[src/rtl/stop_watch_lap.sv]
// Stopwatch with run/stop/clear control, cascaded time counter and a LAP_DEPTH-entry lap memory.
// Build option SW_LAP_OVERWRITE_EN: a lap press on a full buffer replaces the oldest lap.
module stop_watch_lap #(
  parameter int CLK_HZ    = 100_000_000,
  parameter int TICK_HZ   = 100,
  parameter int LAP_DEPTH = 8,
  parameter int HOUR_MAX  = 24
) (
  input  logic                           iClk,
  input  logic                           iRst,
  input  logic                           iStop_Watch,
  input  logic                           iBtn_L,
  input  logic                           iBtn_R,
  input  logic                           iBtn_U,
  output logic [6:0]                     omSec,
  output logic [5:0]                     oSec,
  output logic [5:0]                     oMin,
  output logic [4:0]                     oHour,
  output logic                           oRun,
  output logic                           oView_Lap,
  output logic [$clog2(LAP_DEPTH)-1:0]   oLap_Idx,
  output logic [$clog2(LAP_DEPTH+1)-1:0] oLap_Cnt,
  output logic                           oLap_Full
);
  // state  | meaning
  // IDLE   | cleared, waiting for run
  // RUN    | counting, R captures laps
  // STOP   | frozen, live display
  // VIEW   | frozen, displaying lap[idx]
  localparam logic [1:0] S_IDLE = 2'd0;
  localparam logic [1:0] S_RUN  = 2'd1;
  localparam logic [1:0] S_STOP = 2'd2;
  localparam logic [1:0] S_VIEW = 2'd3;

  localparam int DIV = CLK_HZ / TICK_HZ;
  localparam int DW  = (DIV > 1) ? $clog2(DIV) : 1;
  localparam int IW  = $clog2(LAP_DEPTH);
  localparam int CW  = $clog2(LAP_DEPTH + 1);

  logic [1:0]    state_q, state_d;
  logic [DW-1:0] div_q, div_d;
  logic [23:0]   time_q, time_d;   // {hour, min, sec, msec}
  logic [23:0]   disp_q, disp_d;
  logic [IW-1:0] idx_q, idx_d;
  logic [IW-1:0] wr_q, wr_d;
  logic [CW-1:0] cnt_q, cnt_d;
  logic          run_q, view_q, full_q;
  logic          tick, lap_we, clear;
  logic          btn_l, btn_r, btn_u;
  logic [IW-1:0] oldest, rd_idx;
  logic [IW:0]   rd_sum;
  logic [23:0]   lap_mem [LAP_DEPTH];

  function automatic logic [23:0] time_inc(input logic [23:0] t);
    logic [4:0] h;
    logic [5:0] m, s;
    logic [6:0] ms;
    {h, m, s, ms} = t;
    if (ms != 7'd99) ms = ms + 7'd1;
    else begin
      ms = '0;
      if (s != 6'd59) s = s + 6'd1;
      else begin
        s = '0;
        if (m != 6'd59) m = m + 6'd1;
        else begin
          m = '0;
          h = (h == 5'(HOUR_MAX - 1)) ? 5'd0 : h + 5'd1;
        end
      end
    end
    return {h, m, s, ms};
  endfunction

  assign btn_l = iStop_Watch & iBtn_L;
  assign btn_r = iStop_Watch & iBtn_R;
  assign btn_u = iStop_Watch & iBtn_U;
  assign tick  = (state_q == S_RUN) && (div_q == DW'(DIV - 1));

  always_comb begin
    state_d = state_q;
    div_d   = div_q;
    time_d  = time_q;
    idx_d   = idx_q;
    cnt_d   = cnt_q;
    wr_d    = wr_q;
    lap_we  = 1'b0;
    clear   = 1'b0;
    if (state_q == S_RUN) begin
      div_d = tick ? '0 : div_q + DW'(1);
      if (tick) time_d = time_inc(time_q);
    end
    case (state_q)
      S_IDLE: if (btn_l) state_d = S_RUN;
      S_RUN: begin
        if (btn_r) begin
          if (!full_q) begin
            lap_we = 1'b1;
            cnt_d  = cnt_q + CW'(1);
          end
`ifdef SW_LAP_OVERWRITE_EN
          else lap_we = 1'b1;
`else
          else lap_we = 1'b0;
`endif
          if (lap_we) wr_d = (wr_q == IW'(LAP_DEPTH - 1)) ? '0 : wr_q + IW'(1);
        end else if (btn_l) state_d = S_STOP;
      end
      S_STOP: begin
        if (btn_r) clear = 1'b1;
        else if (btn_l) state_d = S_RUN;
        else if (btn_u && cnt_q != '0) begin
          state_d = S_VIEW;
          idx_d   = '0;
        end
      end
      S_VIEW: begin
        if (btn_r) clear = 1'b1;
        else if (btn_l) begin
          state_d = S_RUN;
          idx_d   = '0;
        end else if (btn_u) begin
          if (CW'(idx_q) == cnt_q - CW'(1)) begin
            state_d = S_STOP;
            idx_d   = '0;
          end else idx_d = idx_q + IW'(1);
        end
      end
      default: state_d = S_IDLE;
    endcase
    if (clear) begin
      state_d = S_IDLE;
      div_d   = '0;
      time_d  = '0;
      idx_d   = '0;
      cnt_d   = '0;
      wr_d    = '0;
    end
  end

  // Once full, the write pointer sits on the oldest surviving record.
  assign oldest = full_q ? wr_q : '0;

  always_comb begin
    rd_sum = {1'b0, oldest} + {1'b0, idx_d};
    if (rd_sum >= (IW+1)'(LAP_DEPTH)) rd_sum = rd_sum - (IW+1)'(LAP_DEPTH);
    rd_idx = rd_sum[IW-1:0];
    disp_d = (state_d == S_VIEW) ? lap_mem[rd_idx] : time_d;
  end

  always_ff @(posedge iClk) begin
    if (!iRst && lap_we) lap_mem[wr_q] <= time_q;
  end

  always_ff @(posedge iClk) begin
    if (iRst) begin
      state_q <= S_IDLE;
      div_q   <= '0;
      time_q  <= '0;
      disp_q  <= '0;
      idx_q   <= '0;
      wr_q    <= '0;
      cnt_q   <= '0;
      run_q   <= 1'b0;
      view_q  <= 1'b0;
      full_q  <= 1'b0;
    end else begin
      state_q <= state_d;
      div_q   <= div_d;
      time_q  <= time_d;
      disp_q  <= disp_d;
      idx_q   <= idx_d;
      wr_q    <= wr_d;
      cnt_q   <= cnt_d;
      run_q   <= (state_d == S_RUN);
      view_q  <= (state_d == S_VIEW);
      full_q  <= (cnt_d == CW'(LAP_DEPTH));
    end
  end

  assign omSec     = disp_q[6:0];
  assign oSec      = disp_q[12:7];
  assign oMin      = disp_q[18:13];
  assign oHour     = disp_q[23:19];
  assign oRun      = run_q;
  assign oView_Lap = view_q;
  assign oLap_Idx  = idx_q;
  assign oLap_Cnt  = cnt_q;
  assign oLap_Full = full_q;
endmodule

[config.mk]
export PLATFORM = asap7
export DESIGN_NAME = stop_watch_lap
export DESIGN_NICKNAME = d
export VERILOG_FILES = /design/src/rtl/stop_watch_lap.sv
export SDC_FILE = /design/constraint.sdc
export NUM_CORES = 1
export LEC_CHECK = 0
export BUFFER_PORTS_ARGS = -buffer_cell BUFx4_ASAP7_75t_R
export CORE_MARGIN = 1
export CORE_UTILIZATION = 45
export CORNER = TC
export DETAILED_ROUTE_END_ITERATION = 6
export PLACE_DENSITY_LB_ADDON = 0.15
export REMOVE_ABC_BUFFERS = 1
export SLEW_MARGIN = 20
export SYNTH_ARGS = -nofsm -noshare
export SYNTH_HDL_FRONTEND = slang
export SYNTH_SLANG_ARGS = --single-unit
[constraint.sdc]
# times in ps, capacitances in fF
create_clock -name iClk -period 770 [get_ports iClk]
set_input_delay 77 -clock iClk [delete_from_list [all_inputs] [get_ports iClk]]
set_output_delay 77 -clock iClk [all_outputs]
set_load 1 [all_outputs]
==> flow_metrics.py, run 1 <==
metrics = {
    "floorplanning": {
        "chipHeight_um": 22.6,
        "io-pin-count": 40,
        "die-area_um2": 512,
        "floorplan.die.width_um": 22.6,
        "floorplan.initialDensity_pct": 45.4,
        "fp-row-count": 76,
        "coreArea_um2": 422,
    },
    "setup_path": {
        "worst-endpoint-arrival_ps": 739,
        "setup.worst_path.class": "flop to flop",
        "required_ps": 859,
        "maximum_fanout_along_the_worst_path": 67,
        "start_kind": "flop",
        "element_type_at_the_critical_path_end": "flop",
    },
    "logic_synthesis": {
        "netlist_area_um2": 191,
        "synth_cell_types": 34,
        "netlist.top_cell.by_area": "DFFHQNx1",
        "synthesis.area_per_instance_um2": 0.128,
        "synth.top_cell.area_share_pct": 41.9,
        "synth.top_cells.by_area": "DFFHQNx1, NAND2x1, OA21x2",
        "ys.warnings.count": 1,
        "yosys_register_bits": 275,
        "yosysSeqAreaShare_pct": 41.9,
        "cells_after_synth": 1493,
    },
    "route": {
        "wire_per_inst_um": 2.51,
        "drt_first_pass_iters": 4,
        "drcViolationCount": 0,
        "drt-initial-drc-count": 291,
        "routed_via_density": 7.80,
        "dr_total_vias": 12900,
        "ant_nets": 0,
        "routed_wl_um": 4160,
    },
    "global_routing": {
        "grt-ovfl-total": 0,
        "grt_first_pass_wirelength_um": 6330,
        "grt_pass1_vias": 11600,
        "grt_util_all_layers_pct": 9.81,
        "grt_max_degree": 143,
    },
    "placed_design": {
        "routabilityCongestion": 0.545,
        "port-buffer-count": 39,
        "dp_worst_setup_slack_ps": 128,
        "dpl.cell_count": 1600,
        "dp_hpwl_um": 2510,
    },
    "power": {
        "pwr_dens_mw_per_mm2": 4330,
        "clkPwrFrac_pct": 38.0,
        "total_switching_power_uw": 194,
        "ir_worst_vdd_v": 0.00185,
        "power.share.switching_pct": 22.0,
        "cellLeakagePower_nw": 215,
        "pwr-share-comb_pct": 8.0,
        "seq_power_share_pct": 53.9,
        "post-layout-total-power_uw": 879,
        "p_int_uw": 685,
    },
    "sta": {
        "timing.final.setup_violations": 0,
        "drv_slew": 0,
        "slew_headroom_pct": 27.6,
        "period_share_pct": 84.3,
        "min_period_ps": 649,
        "worst_clock_skew_ps": 6.98,
        "rsz_0062_raised_after_global_routing": "false",
        "tightest_slew_ps": 232,
        "timing_hold_violations_final": 0,
        "max_clock_freq_mhz": 1540,
        "setup_slack_ps": 121,
        "tns_ps": 0,
    },
    "cells_and_area": {
        "area_delta_synth_final_pct": 6.04,
        "finalNonFillerCells": 1659,
        "num_antenna_cells": 0,
        "num-nets-final": 1497,
        "drive_above_1_share_pct": 33.8,
        "filler_cell_count": 2114,
    },
    "clocking": {
        "skew_pair_late_insertion_delay_ps": 99,
        "cts_resized": 0,
        "numCtsBuffers": 36,
        "cts_setup_buffers": 0,
        "cts.reportedPaths.clkPinSlew_ps": 15,
        "cts-htree-levels": 2,
        "cts_sinks": 275,
        "cts_root_buf": "BUFx4",
        "cts-root-to-sink-buffers": 3,
        "tritoncts_clock_tree": "built",
        "holdBufCountCts": 0,
    },
    "job": {
        "drv_cap": 0,
    },
    "run_status": {
        "run_status": "finished clean",
    },
    "min_path": {
        "hp-class": "input pin to flop",
    },
}
## final timing paths
| path | start | end | slack (ps) | depth (start not counted) |
|---|---|---|---|---|
| worst max-delay path | oLap_Cnt[1] | disp_q[1] | 121 | 12 |
| worst min-delay path | iRst | state_q[1] | 12 | 2 |
| worst max register to register | oLap_Cnt[1] | disp_q[1] | 121 | 12 |
| worst min register to register | lap_mem[3][14] | lap_mem[3][14] | 53 | 1 |
## metal layers
| metal | vias up | global-route usage, % | part of all wire, % | routed length (um) |
|---|---|---|---|---|
| M7 | - | 0 | 0 | 0 |
| M6 | 0 | 0 | 0 | 0 |
| M2 | 7319 | 24.7 | 44 | 1850 |
| M4 | 84 | 1.96 | 6.1 | 255 |
| M1 | 5013 | - | - | - |
| M3 | 523 | 19.5 | 48 | 1980 |
| M5 | 0 | 1.64 | 1.9 | 79 |
## registers in the layout, indices dropped and copies added (netlist names)
register / cells
disp_q: 24
div_q: 20
lap_mem: 192
oLap_Cnt: 4
oLap_Full: 1
oLap_Idx: 3
oRun: 1
oView_Lap: 1
state_q: 2
time_q: 24
wr_q: 3
## final cells by class
class	count	area, um2	area share, %
clock buffer	52	7.60	3.74
clock inverter	3	0.219	0.108
multi-input combinational	1000	98.6	48.6
timing repair buffer	58	6.75	3.32
sequential	275	80.2	39.5
inverter	119	5.25	2.59
tap	152	4.43	2.18
## kinds of logic after synthesis
kind of cell / share of synthesized area (%)
compound gates: 21.9
xor+xnor: 1.51
fa+ha+maj: 0.107
buf+inv: 6.62
flops: 41.9
simple gates: 28.0
## power by group through the flow
stage               Combinational [mW]  Sequential, mW  Clock [mW]
global route                    0.0742           0.475       0.354
global placement                0.0694           0.487           0
finish                          0.0706           0.474       0.334
CTS                             0.0703           0.474       0.339
floorplan                       0.0625           0.485           0
detailed placement              0.0701           0.487           0
## per-stage QoR
step,instance area [um2],hold WS [ps],util [%]
floorplan,184,50.9,-
detailed placement,194,53.0,46.0
finish,203,12.1,48.1
global route,203,1.96,48.1
global placement,194,52.6,45.9
CTS,202,5.10,47.8
## placed cells by master (no fill, tap or decap), types with 4 or more instances in the layout
master and count:
AO32x1 10, DFFHQNx1 275, OA31x2 4, AO21x1 72, OAI21x1 12, OA211x2 47, BUFx4 44, INVx1 116
AND3x1 51, NOR2x1 21, BUFx3 11, BUFx6f 5, OR2x2 34, OA21x2 169, OR4x1 29, XNOR2x2 12
AND2x2 114, AND5x1 7, XOR2x2 6, AOI21x1 59, OR3x1 31, AND4x1 27, BUFx2 10, NAND2x1 261
BUFx8 32, AO33x2 4, OR5x1 13
## Yosys cell counts
cell type,number
AND2x2,114
AND3x1,51
AND4x1,27
AND5x1,7
AO211x2,2
AO21x1,72
AO21x2,1
AO221x1,3
AO32x1,10
AO33x2,4
AOI211x1,3
AOI21x1,59
AOI221x1,2
BUFx2,95
BUFx3,1
BUFx6f,3
DFFHQNx1,275
FAx1,1
INVx1,117
INVx2,2
NAND2x1,261
NAND3x1,2
NOR2x1,21
NOR3x1,3
OA211x2,47
OA21x2,169
OA31x2,4
OAI21x1,12
OR2x2,34
OR3x1,31
OR4x1,29
OR5x1,13
XNOR2x2,12
XOR2x2,6
## critical path, stage by stage, from the launching register on
cell and delay (ps):
DFFHQNx1 86, AO21x1 36, AO32x1 27, AOI221x1 28, AO21x2 48, AO221x1 33, AO21x1 21, AO21x1 31
FAx1 79, BUFx6f 61, OA211x2 80, OA211x2 50, OR4x1 36
No activity file was read; power rests on OpenSTA's default activity.
==> run 2, diff against run 1 <==
clock period = 635 ps   (was 770 ps; I/O delays follow)
==> run 2 against run 1 <==
Cell count is 1.4% higher. Flip-flop and latch count is the same. Critical endpoint unchanged. First-iteration DRC count fell by 22%. Register-to-register slack worse by 87 ps.
==> flow_metrics.py, run 2 (synthesis results as in run 1) <==
metrics = {
    "global_routing": {
        "grt_max_degree": 57,
        "grt_util_all_layers_pct": 9.82,
        "grt_pass1_vias": 11700,
        "grtUsagem3_pct": 20.0,
        "grt.busiest_layer": "M2",
        "grt-ovfl-total": 0,
        "groute.layer.m2.usage_pct": 24.1,
        "grt_first_pass_wirelength_um": 6330,
        "groute.layer.m4.usage_pct": 1.68,
    },
    "cells_and_area": {
        "largestRegisters": "lap_mem: 192 flops, disp_q: 24 flops, time_q: 24 flops",
        "num-nets-final": 1511,
        "finalNonFillerCells": 1682,
        "num_antenna_cells": 0,
        "final_cell_mix": "DFFHQNx1, NAND2x1, OA21x2, INVx1, AND2x2",
        "filler_cell_count": 2163,
        "mostFrequentLayoutCell": "DFFHQNx1",
        "final_core_utilization_pct": 48.6,
        "regMostFlops": "lap_mem",
        "largest_register_ffs": 192,
        "drive_above_1_share_pct": 34.8,
        "area_delta_synth_final_pct": 7.07,
    },
    "power": {
        "ir_worst_vdd_v": 0.00229,
        "post-layout-total-power_mw": 1.10,
        "pwr_dens_mw_per_mm2": 5390,
        "cellLeakagePower_nw": 217,
    },
    "min_path": {
        "hp-class": "input pin to flop",
        "worstHoldStart": "iRst",
        "worst_hold_path.endpoint": "state_q[1]",
        "min_path_cells": 3,
    },
    "sta": {
        "hold_ws_ps": 13.0,
        "timing_hold_violations_final": 0,
        "worst_clock_skew_ps": 7.61,
        "period_share_pct": 94.6,
        "tns_ps": 0,
        "slew_headroom_pct": 28.8,
        "max_clock_freq_mhz": 1660,
        "tightest_slew_ps": 228,
        "timing.final.setup_violations": 0,
        "rsz_0062_raised_after_global_routing": "false",
        "min_period_ps": 601,
        "drv_slew": 0,
    },
    "setup_path": {
        "worst-r2r-setup-slack_ps": 34,
        "crit_buf_inv": 1,
        "worst-endpoint-arrival_ps": 688,
        "timing.critical_path.cells": "XNOR2x2 -> AO32x1 -> AOI221x1 -> AO21x2 -> AO221x1 -> AO21x1 -> AO21x1 -> FAx1 -> XNOR2x2 -> INVx1 -> NOR3x1 -> OA21x2 -> OA211x2 -> OR4x1",
        "maximum_fanout_along_the_worst_path": 22,
        "setup.worst_path.class": "flop to flop",
        "cell_family_with_the_largest_share_of_critical_path_delay": "compound AO/OA/AOI/OAI gates",
        "start_kind": "flop",
        "crit-reg2reg-capture": "disp_q[1]",
        "reg2reg_from": "oLap_Idx[1]",
        "element_type_at_the_critical_path_end": "flop",
        "cpMaxStageDelayCell": "DFFHQNx1",
        "rr_worst_depth": 14,
        "required_ps": 722,
        "critPathMaxStageDelay_ps": 69,
    },
    "clocking": {
        "skew_pair_late_insertion_delay_ps": 97,
        "cts-root-to-sink-buffers": 3,
        "cts-htree-levels": 2,
        "cts_sinks": 275,
        "numCtsBuffers": 36,
        "cts.reportedPaths.clkPinSlew_ps": 16,
        "tritoncts_clock_tree": "built",
        "cts_root_buf": "BUFx4",
    },
    "floorplanning": {
        "coreArea_um2": 422,
        "floorplan.die.width_um": 22.6,
        "fp-row-count": 76,
        "io-pin-count": 40,
        "floorplan.initialDensity_pct": 45.4,
        "die-area_um2": 512,
        "chipHeight_um": 22.6,
    },
    "placed_design": {
        "routabilityCongestion": 0.561,
        "port-buffer-count": 39,
        "dpl.cell_count": 1613,
        "dp_hpwl_um": 2590,
    },
    "run_status": {
        "run_status": "finished clean",
    },
    "route": {
        "drcViolationCount": 0,
        "routed_wl_um": 4150,
        "drt-initial-drc-count": 228,
        "ant_nets": 0,
        "dr_total_vias": 12900,
        "routed_via_density": 7.67,
        "drt_first_pass_iters": 4,
        "wire_per_inst_um": 2.47,
    },
    "job": {
        "drv_cap": 0,
    },
}
-- run 2: cell types whose count changed in the layout (fill, tap and decap cells not counted) --
cell    delta
BUFx10     +3
INVx3      -1
BUFx3     +11
BUFx2      +3
BUFx4f     +6
BUFx6f     +3
BUFx24     -2
-- run 2: worst max-delay path by stage --
stage                      startpoint          to  slack (ps)  cells past startpoint
after floorplan           oLap_Cnt[1]  disp_q[12]       -1213                     12
after global placement    iStop_Watch  disp_q[13]          23                     15
after detailed placement  iStop_Watch  disp_q[20]          14                     15
after CTS                 oLap_Idx[1]  disp_q[13]          13                     14
after global routing      oLap_Idx[1]  disp_q[13]          16                     14
final                     oLap_Idx[1]   disp_q[1]          34                     14
-- run 2: layer usage --
layer	wire length [um]	part of all wire, %	vias up
M7	0	0	-
M6	0	0	0
M5	89	2.1	0
M4	236	5.7	94
M3	2010	48	513
M2	1820	44	7245
M1	-	-	5050
-- run 2: area by class of cell --
class | count | area (um2) | share of cell area, %
Tap cell | 152 | 4.43 | 2.16
Multi-Input combinational cell | 1000 | 98.6 | 48.1
Timing Repair Buffer | 72 | 7.55 | 3.68
Clock buffer | 62 | 8.85 | 4.32
Sequential cell | 275 | 80.2 | 39.1
Inverter | 119 | 5.25 | 2.56
Clock inverter | 2 | 0.146 | 0.0711
-- run 2: repair_timing --
item	4_1_cts	5_1_grt
resized for setup	0	0
endpoints found under the hold margin	2	0
setup buffers	0	2
setup endpoints to repair	0	12
hold buffers	1	0
-- run 2: metrics by stage --
step	area [um2]	setup slack, ps
after floorplan	184	-1213
after global placement	195	23.1
after detailed placement	195	14.1
after CTS	205	12.6
after global routing	205	16.1
final	205	34.0
-- run 2: worst min-delay path: stages --
cell	delay (ps)
BUFx2	13
BUFx4	29
NOR2x1	15
-- run 2: where the power goes --
group | switching (mW) | internal [mW]
clock network | 0.189 | 0.255
registers | 0.0173 | 0.556
logic | 0.0344 | 0.0519
==> run 3, diff against run 2 <==
CELL_PAD_IN_SITES_DETAIL_PLACEMENT = 1   (was default)
CELL_PAD_IN_SITES_GLOBAL_PLACEMENT = 1   (was default)
==> run 3 against run 2 <==
First-iteration DRC count grew 6.1%. Largest power group unchanged. Critical endpoint is now disp_q[13]. Count of clock-buffer cells in the layout decreased by 7. Flip-flop and latch count is the same. Fmax up 0.25%. Power down 3.0%.
==> flow_metrics.py, run 3 (synthesis results as in run 1) <==
metrics = {
    "power": {
        "power.share.switching_pct": 22.0,
        "total_switching_power_uw": 236,
        "pwr_dens_mw_per_mm2": 5260,
        "clkPwrFrac_pct": 38.3,
        "pwr-share-comb_pct": 8.1,
        "ir_worst_vdd_v": 0.00184,
        "p_int_uw": 835,
        "post-layout-total-power_mw": 1.07,
        "seq_power_share_pct": 53.6,
        "cellLeakagePower_nw": 215,
    },
    "route": {
        "drt_first_pass_iters": 4,
        "routed_via_density": 7.81,
        "dr_total_vias": 13000,
        "ant_nets": 0,
        "wire_per_inst_um": 2.58,
        "drcViolationCount": 0,
        "route.layer.m2.wl_um": 1880,
        "m3WireLength_um": 2050,
        "routed_wl_um": 4300,
        "drt-initial-drc-count": 242,
        "m4WireLength_um": 282,
    },
    "global_routing": {
        "grt_pass1_vias": 12200,
        "grt-ovfl-total": 0,
        "grt_max_degree": 112,
        "grt_util_all_layers_pct": 10.2,
        "grt_first_pass_wirelength_um": 6590,
    },
    "sta": {
        "min_period_ps": 600,
        "drv_slew": 0,
        "worst_clock_skew_ps": 6.78,
        "period_share_pct": 94.4,
        "max_clock_freq_mhz": 1670,
        "setup_slack_ps": 35.5,
        "slew_headroom_pct": 28.2,
        "timing_hold_violations_final": 0,
        "tightest_slew_ps": 230,
        "rsz_0062_raised_after_global_routing": "false",
        "timing.final.setup_violations": 0,
        "tns_ps": 0,
        "hold_ws_ps": 13.3,
    },
    "placed_design": {
        "dpl.cell_count": 1606,
        "dp_hpwl_um": 2730,
        "detailed_place.area_um2": 195,
        "port-buffer-count": 39,
        "routabilityCongestion": 0.545,
        "dp_worst_setup_slack_ps": 36.7,
    },
    "clocking": {
        "cts_resized": 0,
        "cts-root-to-sink-buffers": 3,
        "holdBufCountCts": 1,
        "skew_pair_late_insertion_delay_ps": 97,
        "cts_root_buf": "BUFx4",
        "cts-htree-levels": 2,
        "tritoncts_clock_tree": "built",
        "cts_sinks": 275,
        "cts.reportedPaths.clkPinSlew_ps": 16,
        "numCtsBuffers": 36,
        "cts_setup_buffers": 0,
    },
    "setup_path": {
        "critPathMaxStageDelay_ps": 69,
        "required_ps": 723,
        "cpMaxStageDelayCell": "DFFHQNx1",
        "cell_family_with_the_largest_share_of_critical_path_delay": "compound AO/OA/AOI/OAI gates",
        "worst-endpoint-arrival_ps": 688,
        "maximum_fanout_along_the_worst_path": 22,
        "cp_depth": 14,
        "rr_worst_depth": 14,
        "timing.critical_path.cells": "XNOR2x2 -> AO32x1 -> AOI221x1 -> AO21x2 -> AO221x1 -> AO21x1 -> AO21x1 -> FAx1 -> XNOR2x2 -> INVx1 -> NOR3x1 -> OA21x2 -> OA211x2 -> OR4x1",
        "element_type_at_the_critical_path_end": "flop",
        "setup.worst_path.class": "flop to flop",
        "crit_buf_inv": 1,
        "start_kind": "flop",
    },
    "cells_and_area": {
        "regMostFlops": "lap_mem",
        "mostFrequentLayoutCell": "DFFHQNx1",
        "largestRegisters": "lap_mem: 192 flops, disp_q: 24 flops, time_q: 24 flops",
        "area_delta_synth_final_pct": 6.28,
        "drive_above_1_share_pct": 34.1,
        "finalNonFillerCells": 1666,
        "num-nets-final": 1503,
        "final_core_utilization_pct": 48.2,
        "num_antenna_cells": 0,
        "post-route-cell-area_um2": 204,
        "final_cell_mix": "DFFHQNx1, NAND2x1, OA21x2, INVx1, AND2x2",
        "largest_register_ffs": 192,
    },
    "floorplanning": {
        "coreArea_um2": 422,
        "floorplan.die.width_um": 22.6,
        "chipHeight_um": 22.6,
        "die-area_um2": 512,
        "io-pin-count": 40,
        "floorplan.initialDensity_pct": 45.4,
        "fp-row-count": 76,
    },
    "min_path": {
        "min_path_cells": 3,
        "hp-class": "input pin to flop",
    },
    "run_status": {
        "run_status": "finished clean",
    },
    "job": {
        "drv_cap": 0,
    },
}
## run 3: worst min-delay path, cell delays in order
cell and delay [ps]:
BUFx2 13, BUFx4 30, NOR2x1 14
## run 3: worst paths after layout
kind | startpoint | to | slack (ps)
max | oLap_Idx[1] | disp_q[13] | 35
min | iRst | state_q[1] | 13
max reg2reg | oLap_Idx[1] | disp_q[13] | 35
min reg2reg | lap_mem[3][3] | lap_mem[3][3] | 53
## run 3: cell type report
cell class                      count  area [um2]
Fill cell                        2703         219
Timing Repair Buffer               64        7.03
Inverter                          119        5.25
Sequential cell                   275        80.2
Tap cell                          152        4.43
Clock inverter                      1       0.102
Multi-Input combinational cell   1000        98.6
Clock buffer                       55        7.90
## run 3: metal layers
layer	track usage [%]	up-vias	part of all wire [%]
M5	2.01	0	2.0
M1	-	5026	-
M2	25.2	7340	44
M6	0	0	0
M3	20.5	558	48
M4	1.68	83	6.6
M7	0	-	0
## run 3: power by group through the flow
stage	clock network [mW]	registers (mW)	logic, mW
floorplan	0	0.588	0.0757
global placement	0	0.590	0.0848
detailed placement	0	0.590	0.0857
CTS	0.415	0.575	0.0863
global route	0.432	0.575	0.0908
finish	0.410	0.574	0.0865
